==> src/rtl/stream_demux.sv <==
// Registered 1-to-N stream demux (addressed / round-robin / broadcast) with one-entry buffer per output.
// Latency: beat visible on out_valid/out_data from the accepting edge; 1-cycle register delay.
// Backpressure: in_ready is combinational from target buffer(s) free state; a pop frees a slot on the same edge.
module stream_demux #(
    parameter  int WIDTH = 8,
    parameter  int N_OUT = 4,
    localparam int SEL_W = $clog2(N_OUT)
) (
    input  logic                   clk,
    input  logic                   rst_n,
    input  logic [1:0]             mode,
    input  logic                   in_valid,
    output logic                   in_ready,
    input  logic [WIDTH-1:0]       in_data,
    input  logic [SEL_W-1:0]       in_sel,
    output logic [N_OUT-1:0]       out_valid,
    input  logic [N_OUT-1:0]       out_ready,
    output logic [N_OUT*WIDTH-1:0] out_data,
    output logic [SEL_W-1:0]       rr_ptr,
    output logic                   drop_err
);

    localparam logic [1:0] MODE_ADDR  = 2'b00;
    localparam logic [1:0] MODE_RR    = 2'b01;
    localparam logic [1:0] MODE_BCAST = 2'b10;

    logic [N_OUT-1:0]            free;
    logic [N_OUT-1:0]            hit_sel;
    logic [N_OUT-1:0]            hit_rr;
    logic [N_OUT-1:0]            load;
    logic                        sel_ok;
    logic                        accept;
    logic [N_OUT-1:0][WIDTH-1:0] data_q;

    assign free     = ~out_valid | out_ready;
    assign sel_ok   = 32'(in_sel) < N_OUT;
    assign accept   = in_valid && in_ready;
    assign out_data = data_q;

    // One-hot decodes avoid indexing past N_OUT when it is not a power of two.
    always_comb begin
        hit_sel = '0;
        hit_rr  = '0;
        for (int k = 0; k < N_OUT; k++) begin
            hit_sel[k] = (in_sel == SEL_W'(k));
            hit_rr[k]  = (rr_ptr == SEL_W'(k));
        end
    end

    always_comb begin
        in_ready = 1'b0;
        load     = '0;
        case (mode)
            MODE_ADDR: begin
                in_ready = sel_ok ? |(hit_sel & free) : 1'b1;
                load     = sel_ok ? hit_sel : '0;
            end
            MODE_RR: begin
                in_ready = |(hit_rr & free);
                load     = hit_rr;
            end
            MODE_BCAST: begin
                in_ready = &free;
                load     = '1;
            end
            default: begin
                in_ready = 1'b0;
                load     = '0;
            end
        endcase
        if (!rst_n) in_ready = 1'b0;
        if (!accept) load = '0;
    end

    always_ff @(posedge clk or negedge rst_n) begin
        if (!rst_n) begin
            out_valid <= '0;
            data_q    <= '0;
            rr_ptr    <= '0;
            drop_err  <= 1'b0;
        end else begin
            for (int k = 0; k < N_OUT; k++) begin
                if (load[k]) begin
                    out_valid[k] <= 1'b1;
                    data_q[k]    <= in_data;
                end else if (out_ready[k]) begin
                    out_valid[k] <= 1'b0;
                end
            end
            if (accept && mode == MODE_RR)
                rr_ptr <= (rr_ptr == SEL_W'(N_OUT - 1)) ? '0 : rr_ptr + SEL_W'(1);
            drop_err <= accept && mode == MODE_ADDR && !sel_ok;
        end
    end

endmodule

==> config.mk <==
export PLATFORM = ihp-sg13g2
export DESIGN_NAME = stream_demux
export DESIGN_NICKNAME = d
export VERILOG_FILES = /design/src/rtl/stream_demux.sv
export SDC_FILE = /design/constraint.sdc
export NUM_CORES = 1
export LEC_CHECK = 0
export ABC_AREA = 1
export BUFFER_PORTS_ARGS = -buffer_cell sg13g2_buf_2
export CAP_MARGIN = 10
export CORE_MARGIN = 30
export CORE_UTILIZATION = 40
export CTS_CLUSTER_SIZE = 7
export DETAILED_ROUTE_END_ITERATION = 12
export GPL_TIMING_DRIVEN = 0
export PLACE_DENSITY_LB_ADDON = 0.12
export SYNTH_ARGS = -nofsm -noshare
export SYNTH_HDL_FRONTEND = slang
export SYNTH_SLANG_ARGS = --single-unit
export TNS_END_PERCENT = 30
==> constraint.sdc <==
create_clock -name clk -period 1 [get_ports clk]
set_input_delay 0 -clock clk [delete_from_list [all_inputs] [get_ports clk]]
set_output_delay 0 -clock clk [all_outputs]
set_load 0.02 [all_outputs]
==> results of run 1 <==
worst max-delay path: stages, from the launching register on:
cell and delay [ns]:
sg13g2_dfrbpq_2 0.21, sg13g2_inv_4 0.04, sg13g2_nand3_1 0.14, sg13g2_nand3_1 0.07, sg13g2_buf_2 0.09, sg13g2_buf_4 0.12
sg13g2_nand4_1 0.15, sg13g2_buf_2 0.13, sg13g2_buf_1 0.08, sg13g2_nand2_1 0.04, sg13g2_nand2_1 0.06
routing by layer:
metal | track usage [%] | part of all wire, % | wire, um
Metal5 | 0 | 0 | 0
Metal3 | 7.86 | 42 | 3820
Metal2 | 13.7 | 56 | 5140
Metal4 | 0.172 | 2.1 | 196
state kept, by name, summed over array words and instances (netlist names):
| register | cells |
|---|---|
| out_data | 32 |
| out_valid | 4 |
| rr_ptr | 2 |
metrics by stage:
step	TNS [ns]	instance area, um^2	utilization, %	worst slack (ns)
after floorplan	-5.05	3510	-	-0.157
after global placement	-11.63	4030	47.7	-0.369
after detailed placement	-15.77	4160	49.2	-0.529
after CTS	-6.64	4910	58.1	-0.220
after global routing	-10.24	5090	60.2	-0.310
final	-6.87	5090	60.2	-0.243
layout make-up:
cell class,instances,area [um^2],area share [%]
buffer,11,163,3.21
clock inverter,2,10.9,0.214
clock buffer,14,167,3.28
tie,1,7.26,0.143
timing repair buffer,103,1210,23.8
inverter,14,94.3,1.85
multi-input combinational,173,1570,30.8
sequential,38,1870,36.7
what timing repair did:
action | 4_1_cts | 5_1_grt
gates resized for setup | 56 | 33
hold endpoints to repair | 31 | 2
hold buffers | 9 | 2
setup buffers | 14 | 3
pin swaps | 23 | 20
endpoints found under the setup margin | 39 | 39
how the worst max path moves through the flow:
stage	cells past startpoint	end
after floorplan	11	rr_ptr[1]
after global placement	6	out_data[29]
after detailed placement	9	out_data[29]
after CTS	13	out_data[29]
after global routing	10	out_data[7]
final	10	out_data[7]
power by group:
group	total, mW	internal, mW	switching (mW)
registers	3.21	2.95	0.259
clock network	0.757	0.392	0.365
logic	2.07	0.952	1.12
total	6.04	4.29	1.75
cell usage in the layout (no fill, tap or decap), drive strengths merged:
master,netlist,final
nand2b,1,1
inv,14,16
nor2b,2,2
nor3,1,1
nand4,5,5
dlygate4sd3,0,11
nand3,42,42
xor2,1,1
nor2,19,19
buf,12,117
a21oi,3,3
tielo,1,1
nand2,99,99
dfrbpq,38,38
kinds of logic (layout without fill, tap and decap cells):
group | count (synthesis) | count (layout) | share of synthesized area (%)
AND/OR/NAND/NOR | 169 | 169 | 38.8
flip-flops | 38 | 38 | 53.3
other | 1 | 1 | 0.208
XOR/XNOR | 1 | 1 | 0.415
buffers and inverters | 26 | 144 | 6.49
AO/OA/AOI/OAI | 3 | 3 | 0.779
==> impl_metrics.xml, run 1 <==
<?xml version="1.0" encoding="UTF-8"?>
<metrics>
  <group name="logic_synthesis">
    <metric name="synthesis.instances" unit="">238</metric>
    <metric name="mappedNetlistNets" unit="">257</metric>
    <metric name="post_synth_design_cell_area" unit="mm^2">0.00349</metric>
    <metric name="yosysWarnings" unit="">1</metric>
    <metric name="synth_top_area_share" unit="%">53.3</metric>
    <metric name="post_synth_most_frequent_cells" unit="">sg13g2_nand2_1 (97), sg13g2_nand3_1 (42), sg13g2_dfrbpq_1 (38), sg13g2_nor2_1 (15), sg13g2_inv_1 (12)</metric>
    <metric name="post-synth-top-count-cell" unit="">sg13g2_nand2_1</metric>
    <metric name="avgSynthCellArea" unit="um^2">14.7</metric>
    <metric name="synthDistinctLibCells" unit="">19</metric>
    <metric name="synth.largest_area_cell" unit="">sg13g2_dfrbpq_1</metric>
    <metric name="synth.ff_latch_count" unit="">38</metric>
    <metric name="netlist_top_cells_area" unit="">sg13g2_dfrbpq_1 (53%), sg13g2_nand2_1 (20%), sg13g2_nand3_1 (11%)</metric>
    <metric name="yosysSeqAreaShare" unit="%">53.3</metric>
    <metric name="ys_dominant_reg_cell" unit="">sg13g2_dfrbpq_1</metric>
  </group>
  <group name="sta">
    <metric name="slew_headroom" unit="%">90.9</metric>
    <metric name="report.final.setup_viol" unit="">39</metric>
    <metric name="hold_viol" unit="">0</metric>
    <metric name="maxSlewViolCount" unit="">0</metric>
    <metric name="clock_skew_after_layout" unit="ns">0.00799</metric>
    <metric name="finalHoldWorstSlack" unit="ns">0.0156</metric>
    <metric name="rsz0062_at_grt" unit="">yes</metric>
    <metric name="finalWorstSetupSlack" unit="ns">-0.243</metric>
    <metric name="finalWorstPathRequiredPeriod" unit="ns">1.24</metric>
    <metric name="worst-slew-pin-transition" unit="ns">0.229</metric>
    <metric name="post-route-period-util" unit="%">124</metric>
    <metric name="max_clock_freq" unit="MHz">804</metric>
    <metric name="drv_fanout" unit="">0</metric>
  </group>
  <group name="clock_tree">
    <metric name="cts_buffer_depth" unit="">2</metric>
    <metric name="htree_levels" unit="">3</metric>
    <metric name="cts_tree" unit="">built</metric>
    <metric name="insertion_delay_of_the_later_clocked_pin_in_the_worst_skew_pair" unit="ns">0.23</metric>
    <metric name="cts_root_buffer" unit="">sg13g2_buf_4</metric>
    <metric name="cts.clk_slew.worst_paths" unit="ns">0.05</metric>
    <metric name="tritoncts_buffers" unit="">9</metric>
    <metric name="cts_num_sinks" unit="">38</metric>
  </group>
  <group name="drt">
    <metric name="number_of_vias_after_detailed_routing" unit="">1863</metric>
    <metric name="vias_per_cell" unit="">5.23</metric>
    <metric name="routed_wl" unit="um">9160</metric>
    <metric name="drt_iter0_drc" unit="">86</metric>
    <metric name="drtAntennaViolNets" unit="">0</metric>
    <metric name="first_pass_iters" unit="">4</metric>
    <metric name="drt_drc_violations_left" unit="">0</metric>
    <metric name="detail_route.wl_per_cell" unit="um">25.7</metric>
  </group>
  <group name="grt">
    <metric name="first_pass_grt_wire_length" unit="um">13500</metric>
    <metric name="globalRoute.totalOverflow" unit="">0</metric>
    <metric name="gr-usage-all-layers" unit="%">5.25</metric>
    <metric name="grt_antenna_before_repair" unit="">0</metric>
    <metric name="vias_in_the_first_global_route" unit="">1977</metric>
    <metric name="grt_max_degree" unit="">9</metric>
  </group>
  <group name="min_path">
    <metric name="hold_depth" unit="">4</metric>
    <metric name="hold_startpoint" unit="">out_ready[0]</metric>
    <metric name="holdPathEnd" unit="">out_valid[0]</metric>
    <metric name="worstHoldPathType" unit="">in -&gt; reg</metric>
  </group>
  <group name="critical_path">
    <metric name="worstReg2RegStart" unit="">rr_ptr[0]</metric>
    <metric name="timing.critical_path.fanout_max" unit="">8</metric>
    <metric name="reg2reg_setup_slack" unit="ns">-0.24</metric>
    <metric name="worst-endpoint-required" unit="ns">1.11</metric>
    <metric name="startpoint_type" unit="">register</metric>
    <metric name="criticalPathCategory" unit="">reg -&gt; reg</metric>
    <metric name="ff2ff_path_depth" unit="">10</metric>
    <metric name="crit_path_start" unit="">rr_ptr[0]</metric>
    <metric name="setup.worst_path.end_class" unit="">register</metric>
    <metric name="r2r-end" unit="">out_data[7]</metric>
    <metric name="arrival_time_at_the_worst_endpoint" unit="ns">1.35</metric>
  </group>
  <group name="floorplanning">
    <metric name="top_level_ports" unit="">59</metric>
    <metric name="die_ht" unit="um">153</metric>
    <metric name="tap_cells" unit="">0</metric>
    <metric name="dieWidth" unit="um">153</metric>
    <metric name="row_cnt" unit="">24</metric>
    <metric name="core_region_area" unit="mm^2">0.00845</metric>
    <metric name="dieArea" unit="mm^2">0.0236</metric>
    <metric name="effective_utilization_at_floorplan" unit="%">41.4</metric>
  </group>
  <group name="placement">
    <metric name="hpwl" unit="um">6950</metric>
    <metric name="place.port_buffers" unit="">57</metric>
    <metric name="gpl.final_weighted_congestion" unit="">0.523</metric>
    <metric name="placed_cells_incl_taps" unit="">313</metric>
  </group>
  <group name="pwr">
    <metric name="totalPowerFinal" unit="mW">6.04</metric>
    <metric name="peakVddDrop" unit="V">0.0118</metric>
    <metric name="pwr_density_cell" unit="mW/mm^2">1190</metric>
    <metric name="static-leakage-power" unit="nW">245</metric>
  </group>
  <group name="cells_and_area">
    <metric name="nets" unit="">370</metric>
    <metric name="area.growth.synth_to_final" unit="%">45.6</metric>
    <metric name="final_layout_size_suffix_gt1_share" unit="%">42.4</metric>
    <metric name="nFillCells" unit="">479</metric>
    <metric name="diodes" unit="">0</metric>
    <metric name="instances_no_fill" unit="">356</metric>
  </group>
  <group name="status">
    <metric name="outcome" unit="">complete, but fails checks</metric>
    <metric name="failed_checks" unit="">setup timing</metric>
  </group>
  <group name="job">
    <metric name="cap_violations" unit="">0</metric>
  </group>
</metrics>
(Power assumes the default switching activity.)
==> run 2, diff against run 1 <==
ABC_AREA = default   (was 1)
CAP_MARGIN = 20   (was 10)
==> run 2 against run 1 <==
- the flow still finishes with violations (setup timing)
- synthesized area fell by 16%
- via count shrank 35%
- die area shrank 10%
- combinational power down 20%
- cell area shrank 21%
- cell count shrank 37%
- non-clock buffer count down 22
- clock power down 2.8%
- largest cell class unchanged
==> impl_metrics.xml, run 2 <==
<?xml version="1.0" encoding="UTF-8"?>
<metrics>
  <group name="logic_synthesis">
    <metric name="mappedNetlistNets" unit="">139</metric>
    <metric name="yosysSeqAreaShare" unit="%">63.6</metric>
    <metric name="netlist_top_cells_area" unit="">sg13g2_dfrbpq_1 (64%), sg13g2_mux2_1 (20%), sg13g2_nor2b_1 (2.5%)</metric>
    <metric name="avgSynthCellArea" unit="um^2">24.4</metric>
    <metric name="synth_simple_gate_area_share" unit="%">11.3</metric>
    <metric name="synth_top_area_share" unit="%">63.6</metric>
    <metric name="synthMuxAreaShare" unit="%">19.8</metric>
    <metric name="post_synth_most_frequent_cells" unit="">sg13g2_dfrbpq_1 (38), sg13g2_mux2_1 (32), sg13g2_nor2b_1 (8), sg13g2_nand2b_1 (7), sg13g2_nand2_1 (6)</metric>
    <metric name="post-synth-top-count-cell" unit="">sg13g2_dfrbpq_1</metric>
    <metric name="compound_gate_fraction_of_synth_area" unit="%">1.98</metric>
    <metric name="synthDistinctLibCells" unit="">18</metric>
    <metric name="synth_comb_area_leader" unit="">multiplexers</metric>
    <metric name="yosysWarnings" unit="">1</metric>
    <metric name="post_synth_design_cell_area" unit="mm^2">0.00293</metric>
    <metric name="synth.largest_area_cell" unit="">sg13g2_dfrbpq_1</metric>
    <metric name="xor_xnor_cell_area_share_of_the_yosys_netlist" unit="%">0.992</metric>
    <metric name="synthesis.instances" unit="">120</metric>
    <metric name="ys_dominant_reg_cell" unit="">sg13g2_dfrbpq_1</metric>
    <metric name="synth.ff_latch_count" unit="">38</metric>
  </group>
  <group name="cells_and_area">
    <metric name="nFillCells" unit="">380</metric>
    <metric name="final_layout_size_suffix_gt1_share" unit="%">35.4</metric>
    <metric name="largest_reg_flops" unit="">32</metric>
    <metric name="nets" unit="">237</metric>
    <metric name="finalInstanceArea" unit="mm^2">0.00403</metric>
    <metric name="layout.cells.most_common" unit="">sg13g2_buf_2</metric>
    <metric name="final_core_util" unit="%">57.0</metric>
    <metric name="diodes" unit="">0</metric>
    <metric name="most-common-layout-cells" unit="">sg13g2_buf_2 (61), sg13g2_dfrbpq_1 (36), sg13g2_mux2_1 (32)</metric>
    <metric name="multi_input_comb_area" unit="um^2">1000</metric>
    <metric name="instances_no_fill" unit="">223</metric>
    <metric name="area.growth.synth_to_final" unit="%">37.7</metric>
    <metric name="register_area" unit="mm^2">0.00187</metric>
  </group>
  <group name="sta">
    <metric name="hold_viol" unit="">0</metric>
    <metric name="finalWorstSetupSlack" unit="ns">-0.217</metric>
    <metric name="finalWorstPathRequiredPeriod" unit="ns">1.22</metric>
    <metric name="drv_fanout" unit="">0</metric>
    <metric name="max_clock_freq" unit="MHz">822</metric>
    <metric name="report.final.setup_viol" unit="">39</metric>
    <metric name="clock_skew_after_layout" unit="ns">0.00730</metric>
    <metric name="slew_headroom" unit="%">90.8</metric>
    <metric name="post-route-period-util" unit="%">122</metric>
    <metric name="worst-slew-pin-transition" unit="ns">0.231</metric>
    <metric name="setup_tns" unit="ns">-6.29</metric>
    <metric name="rsz0062_at_grt" unit="">yes</metric>
    <metric name="maxSlewViolCount" unit="">0</metric>
  </group>
  <group name="critical_path">
    <metric name="timing.critical_path.slowest_stage_cell" unit="">sg13g2_dfrbpq_2</metric>
    <metric name="timing.critical_path.cells" unit="">nand3_1 &gt; a21o_1 &gt; nand2b_1 &gt; nand4_1 &gt; buf_2 &gt; nand3_1 &gt; buf_8 &gt; mux2_1</metric>
    <metric name="criticalPathCategory" unit="">reg -&gt; reg</metric>
    <metric name="setup.worst_path.end_class" unit="">register</metric>
    <metric name="startpoint_type" unit="">register</metric>
    <metric name="critical_path_buf_inv_count" unit="">2</metric>
    <metric name="arrival_time_at_the_worst_endpoint" unit="ns">1.32</metric>
    <metric name="timing.critical_path.fanout_max" unit="">8</metric>
    <metric name="cp_slowest_stage_delay" unit="ns">0.21</metric>
    <metric name="cpLargestDelayFamily" unit="">simple AND/OR/NAND/NOR gates</metric>
    <metric name="critPathMostFrequentCell" unit="">sg13g2_nand3_1</metric>
    <metric name="worst-endpoint-required" unit="ns">1.10</metric>
  </group>
  <group name="grt">
    <metric name="first_pass_grt_wire_length" unit="um">10100</metric>
    <metric name="grt_max_degree" unit="">9</metric>
    <metric name="grt_antenna_before_repair" unit="">0</metric>
    <metric name="gr-usage-all-layers" unit="%">4.46</metric>
    <metric name="globalRoute.totalOverflow" unit="">0</metric>
    <metric name="vias_in_the_first_global_route" unit="">1318</metric>
  </group>
  <group name="job">
    <metric name="cap_violations" unit="">0</metric>
  </group>
  <group name="drt">
    <metric name="drt_drc_violations_left" unit="">0</metric>
    <metric name="metal3_wirelength" unit="um">3360</metric>
    <metric name="detail_route.wl_per_cell" unit="um">30.7</metric>
    <metric name="metal4_wirelength" unit="um">93</metric>
    <metric name="number_of_vias_after_detailed_routing" unit="">1203</metric>
    <metric name="detail_route.wirelength.metal2" unit="um">3400</metric>
    <metric name="first_pass_iters" unit="">4</metric>
    <metric name="drt_iter0_drc" unit="">52</metric>
    <metric name="drtAntennaViolNets" unit="">0</metric>
    <metric name="routed_wl" unit="um">6850</metric>
    <metric name="vias_per_cell" unit="">5.39</metric>
  </group>
  <group name="clock_tree">
    <metric name="htree_levels" unit="">3</metric>
    <metric name="cts_root_buffer" unit="">sg13g2_buf_4</metric>
    <metric name="cts_tree" unit="">built</metric>
    <metric name="insertion_delay_of_the_later_clocked_pin_in_the_worst_skew_pair" unit="ns">0.22</metric>
    <metric name="cts.clk_slew.worst_paths" unit="ns">0.04</metric>
    <metric name="tritoncts_buffers" unit="">9</metric>
    <metric name="cts_buffer_depth" unit="">2</metric>
    <metric name="cts_num_sinks" unit="">38</metric>
  </group>
  <group name="floorplanning">
    <metric name="top_level_ports" unit="">59</metric>
    <metric name="die_ht" unit="um">146</metric>
    <metric name="tap_cells" unit="">0</metric>
    <metric name="row_cnt" unit="">22</metric>
    <metric name="effective_utilization_at_floorplan" unit="%">41.4</metric>
    <metric name="core_region_area" unit="mm^2">0.00707</metric>
    <metric name="dieArea" unit="mm^2">0.0212</metric>
    <metric name="dieWidth" unit="um">146</metric>
  </group>
  <group name="placement">
    <metric name="hpwl" unit="um">5330</metric>
    <metric name="placement.cell_area" unit="mm^2">0.00353</metric>
    <metric name="place.port_buffers" unit="">57</metric>
    <metric name="placed_cells_incl_taps" unit="">188</metric>
    <metric name="gpl.final_weighted_congestion" unit="">0.546</metric>
  </group>
  <group name="status">
    <metric name="outcome" unit="">complete, but fails checks</metric>
    <metric name="failed_checks" unit="">setup timing</metric>
  </group>
  <group name="pwr">
    <metric name="pwr_density_cell" unit="mW/mm^2">1380</metric>
    <metric name="static-leakage-power" unit="nW">220</metric>
    <metric name="peakVddDrop" unit="V">0.00538</metric>
  </group>
  <group name="min_path">
    <metric name="worstHoldPathType" unit="">in -&gt; reg</metric>
  </group>
</metrics>
## run 2: cell count changes in the layout (fill, tap and decap cells not counted), sizes merged, moves of 14 or more
cell | before | now
nand2 | 99 | 6
nand3 | 42 | 5
mux2 | 0 | 32
buf | 117 | 96
nor2 | 19 | 3
inv | 16 | 2
## run 2: where the power goes
group | total (mW) | switching (mW) | internal, mW
logic | 1.65 | 0.825 | 0.821
registers | 3.18 | 0.223 | 2.96
clock network | 0.736 | 0.344 | 0.392
total | 5.56 | 1.39 | 4.17
## run 2: per-stage QoR
step                setup WS [ns]  hold slack [ns]  power, mW
floorplan                  -0.171           0.0955       4.02
global placement           -0.414            0.213       4.75
detailed placement         -0.600            0.217       4.80
CTS                        -0.211          0.00827       5.63
global route               -0.331          0.00645       5.83
finish                     -0.217           0.0148       5.56
## run 2: worst min-delay path, delay by kind of cell
family,cells,cell delay (ns)
simple gates,2,0.14
buf+inv,1,0.05
## run 2: area by class of cell
| cell class | count | share of cell area (%) |
|---|---|---|
| Tie cell | 1 | 0.180 |
| Timing Repair Buffer | 89 | 23.5 |
| Sequential cell | 38 | 46.3 |
| Buffer | 3 | 0.765 |
| Clock inverter | 2 | 0.270 |
| Multi-Input combinational cell | 76 | 24.8 |
| Clock buffer | 14 | 4.14 |
## run 2: logic make-up after synthesis
group,Yosys count
flops,38
compound gates,5
simple gates,37
xor+xnor,2
other cells,1
mux,32
buf+inv,5
## run 2: layer usage
metal / track usage, % / up-vias / share of wire [%]
Metal5: 0 / - / 0
Metal4: 0 / 0 / 1.4
Metal3: 7.70 / 10 / 49
Metal2: 10.4 / 542 / 50
Metal1: - / 651 / -
## run 2: path summary, 6_finish.rpt
| path | from | to | slack [ns] | cells after the start |
|---|---|---|---|---|
| worst min-delay path | out_ready[1] | out_valid[1] | 0.01 | 3 |
| min in group asynchronous | rst_n | out_data[1] | 0.22 | 3 |
| worst min register to register | out_data[12] | out_data[12] | 0.32 | 1 |
| worst max register to register | rr_ptr[0] | out_data[10] | -0.22 | 8 |
| max in group asynchronous | rst_n | out_data[15] | 0.44 | 4 |
| worst max-delay path | rr_ptr[0] | out_data[10] | -0.22 | 8 |
## run 2: repair_timing
item | in CTS | in global routing
endpoints found under the setup margin | 39 | 39
pin swaps | 4 | 4
gates resized for setup | 19 | 0
setup buffers | 8 | 3
hold endpoints to repair | 30 | 1
hold buffers | 9 | 1
==> run 3, diff against run 2 <==
CORE_ASPECT_RATIO = 0.9   (was default)
CORE_UTILIZATION = 45   (was 40)
==> run 3 against run 2 <==
- the run still ends with setup timing unresolved
- clock skew is 0.0028 ns lower
- clock power is 0.7% lower
- combinational power hardly changed
- clock-buffer cell count stayed put
- fmax is 3.1% lower
- sequential power hardly changed
- worst hold slack worse by 0.0052 ns
- register-to-register slack worse by 0.04 ns
- critical path depth is 1 higher
- highest routed layer unchanged
==> impl_metrics.xml, run 3 (synthesis gave the netlist of run 2 again) <==
<?xml version="1.0" encoding="UTF-8"?>
<metrics>
  <group name="sta">
    <metric name="finalWorstSetupSlack" unit="ns">-0.256</metric>
    <metric name="clock_skew_after_layout" unit="ns">0.00449</metric>
    <metric name="rsz0062_at_grt" unit="">yes</metric>
    <metric name="worst-slew-pin-transition" unit="ns">0.233</metric>
    <metric name="maxSlewViolCount" unit="">0</metric>
    <metric name="max_clock_freq" unit="MHz">796</metric>
    <metric name="finalHoldWorstSlack" unit="ns">0.00961</metric>
    <metric name="drv_fanout" unit="">0</metric>
    <metric name="hold_viol" unit="">0</metric>
    <metric name="finalWorstPathRequiredPeriod" unit="ns">1.26</metric>
    <metric name="post-route-period-util" unit="%">126</metric>
    <metric name="slew_headroom" unit="%">90.7</metric>
    <metric name="setup_tns" unit="ns">-7.75</metric>
    <metric name="report.final.setup_viol" unit="">39</metric>
  </group>
  <group name="cells_and_area">
    <metric name="area.growth.synth_to_final" unit="%">40.0</metric>
    <metric name="finalInstanceArea" unit="mm^2">0.00410</metric>
    <metric name="layout.cells.most_common" unit="">sg13g2_buf_2</metric>
    <metric name="nets" unit="">241</metric>
    <metric name="most-common-layout-cells" unit="">sg13g2_buf_2 (61), sg13g2_dfrbpq_1 (36), sg13g2_mux2_1 (32)</metric>
    <metric name="final_layout_size_suffix_gt1_share" unit="%">35.2</metric>
    <metric name="largest_reg_flops" unit="">32</metric>
    <metric name="nFillCells" unit="">304</metric>
    <metric name="diodes" unit="">0</metric>
  </group>
  <group name="grt">
    <metric name="grt_max_degree" unit="">9</metric>
    <metric name="gr-usage-all-layers" unit="%">4.76</metric>
    <metric name="grt_antenna_before_repair" unit="">0</metric>
    <metric name="first_pass_grt_wire_length" unit="um">9750</metric>
    <metric name="vias_in_the_first_global_route" unit="">1312</metric>
    <metric name="globalRoute.totalOverflow" unit="">0</metric>
  </group>
  <group name="pwr">
    <metric name="pwr_density_cell" unit="mW/mm^2">1370</metric>
    <metric name="power.combinational.fraction" unit="%">30.0</metric>
    <metric name="static-leakage-power" unit="nW">178</metric>
    <metric name="sequentialPowerShare" unit="%">57.0</metric>
    <metric name="p_sw" unit="mW">1.41</metric>
    <metric name="totalPowerFinal" unit="mW">5.61</metric>
    <metric name="peakVddDrop" unit="V">0.00796</metric>
    <metric name="p_clk_share" unit="%">13.0</metric>
    <metric name="power_report.internal_total" unit="mW">4.19</metric>
    <metric name="netSwitchingFraction" unit="%">25.2</metric>
  </group>
  <group name="critical_path">
    <metric name="cp_slowest_stage_delay" unit="ns">0.21</metric>
    <metric name="timing.critical_path.cells" unit="">nor2b_1 &gt; a22oi_1 &gt; nand2b_1 &gt; nand4_1 &gt; buf_2 &gt; nand3_1 &gt; buf_4 &gt; buf_16 &gt; mux2_1</metric>
    <metric name="cpLargestDelayFamily" unit="">simple AND/OR/NAND/NOR gates</metric>
    <metric name="arrival_time_at_the_worst_endpoint" unit="ns">1.36</metric>
    <metric name="critical_path_buf_inv_count" unit="">3</metric>
    <metric name="worst-endpoint-required" unit="ns">1.10</metric>
    <metric name="timing.critical_path.slowest_stage_cell" unit="">sg13g2_dfrbpq_2</metric>
    <metric name="criticalPathCategory" unit="">reg -&gt; reg</metric>
    <metric name="startpoint_type" unit="">register</metric>
    <metric name="timing.critical_path.fanout_max" unit="">8</metric>
    <metric name="setup.worst_path.end_class" unit="">register</metric>
  </group>
  <group name="clock_tree">
    <metric name="insertion_delay_of_the_later_clocked_pin_in_the_worst_skew_pair" unit="ns">0.22</metric>
    <metric name="tritoncts_buffers" unit="">9</metric>
    <metric name="cts.clk_slew.worst_paths" unit="ns">0.04</metric>
    <metric name="cts_root_buffer" unit="">sg13g2_buf_4</metric>
    <metric name="htree_levels" unit="">3</metric>
    <metric name="cts_num_sinks" unit="">38</metric>
    <metric name="cts_buffer_depth" unit="">2</metric>
    <metric name="cts_tree" unit="">built</metric>
  </group>
  <group name="floorplanning">
    <metric name="top_level_ports" unit="">59</metric>
    <metric name="core_region_area" unit="mm^2">0.00639</metric>
    <metric name="dieArea" unit="mm^2">0.0198</metric>
    <metric name="row_cnt" unit="">20</metric>
    <metric name="dieWidth" unit="um">145</metric>
    <metric name="effective_utilization_at_floorplan" unit="%">45.8</metric>
    <metric name="tap_cells" unit="">0</metric>
    <metric name="die_ht" unit="um">137</metric>
  </group>
  <group name="placement">
    <metric name="gpl.final_weighted_congestion" unit="">0.532</metric>
    <metric name="dp_slack" unit="ns">-0.556</metric>
    <metric name="place.port_buffers" unit="">57</metric>
    <metric name="placement.cell_area" unit="mm^2">0.00352</metric>
    <metric name="hpwl" unit="um">5190</metric>
  </group>
  <group name="drt">
    <metric name="vias_per_cell" unit="">5.42</metric>
    <metric name="number_of_vias_after_detailed_routing" unit="">1230</metric>
    <metric name="drtAntennaViolNets" unit="">0</metric>
    <metric name="first_pass_iters" unit="">4</metric>
    <metric name="detail_route.wl_per_cell" unit="um">30.0</metric>
    <metric name="routed_wl" unit="um">6800</metric>
    <metric name="drt_drc_violations_left" unit="">0</metric>
    <metric name="drt_iter0_drc" unit="">71</metric>
  </group>
  <group name="job">
    <metric name="cap_violations" unit="">0</metric>
  </group>
  <group name="status">
    <metric name="outcome" unit="">complete, but fails checks</metric>
    <metric name="failed_checks" unit="">setup timing</metric>
  </group>
  <group name="min_path">
    <metric name="worstHoldPathType" unit="">in -&gt; reg</metric>
  </group>
</metrics>
==> run 3: cell types whose count changed in the layout (fill, tap and decap cells not counted), sizes merged <==
| cell | change |
|---|---|
| buf | +3 |
| dlygate4sd3 | +1 |
==> run 3: area by class of cell <==
cell class	count	area, um^2	share of cell area, %
tie	1	7.26	0.177
multi-input combinational	76	1000	24.4
sequential	38	1870	45.5
timing repair buffer	93	1020	24.8
clock buffer	14	167	4.07
buffer	3	30.8	0.753
clock inverter	2	10.9	0.266
==> run 3: layer usage <==
metal / routed length [um] / track usage, %
Metal5: 0 / 0
Metal3: 2930 / 7.54
Metal4: 85 / 0.0237
Metal2: 3790 / 12.1
==> run 3: worst register-to-register path: stages (launching register included) <==
cell and delay [ns]:
sg13g2_dfrbpq_2 0.21, sg13g2_nor2b_1 0.09, sg13g2_a22oi_1 0.10, sg13g2_nand2b_1 0.10, sg13g2_nand4_1 0.14, sg13g2_buf_2 0.12, sg13g2_nand3_1 0.05, sg13g2_buf_4 0.11
sg13g2_buf_16 0.08, sg13g2_mux2_1 0.15
==> run 3: per-stage QoR <==
| step | utilization [%] | instances |
|---|---|---|
| global route | 64.1 | 227 |
| CTS | 63.5 | 222 |
| global placement | 54.0 | 177 |
| finish | 64.1 | 227 |
| floorplan | - | 120 |
| detailed placement | 55.1 | 187 |
==> run 3: power groups by stage <==
stage	sequential (mW)	clock, mW	combinational (mW)
2_1_floorplan	3.56	0	0.462
3_3_place_gp	3.20	0	1.54
3_5_place_dp	3.23	0	1.56
4_1_cts	3.21	0.754	1.68
5_1_grt	3.25	0.821	1.80
6_report	3.20	0.731	1.68
==> run 3: path summary, 6_finish.rpt <==
path                                    from            to  slack (ns)  cells past startpoint
worst max-delay path               rr_ptr[0]   out_data[0]       -0.26                      9
worst min register to register  out_data[22]  out_data[22]        0.32                      1
worst max register to register     rr_ptr[0]   out_data[0]       -0.26                      9
max in group asynchronous              rst_n  out_data[24]        0.58                      3
worst min-delay path            out_ready[3]  out_valid[3]        0.01                      3
min in group asynchronous              rst_n   out_data[6]        0.13                      2
==> run 3: what timing repair did <==
item,in CTS,in global routing
hold endpoints to repair,32,0
setup buffers,11,5
hold buffers,11,0
endpoints found under the setup margin,38,39
resized for setup,16,4
pin swaps,3,3
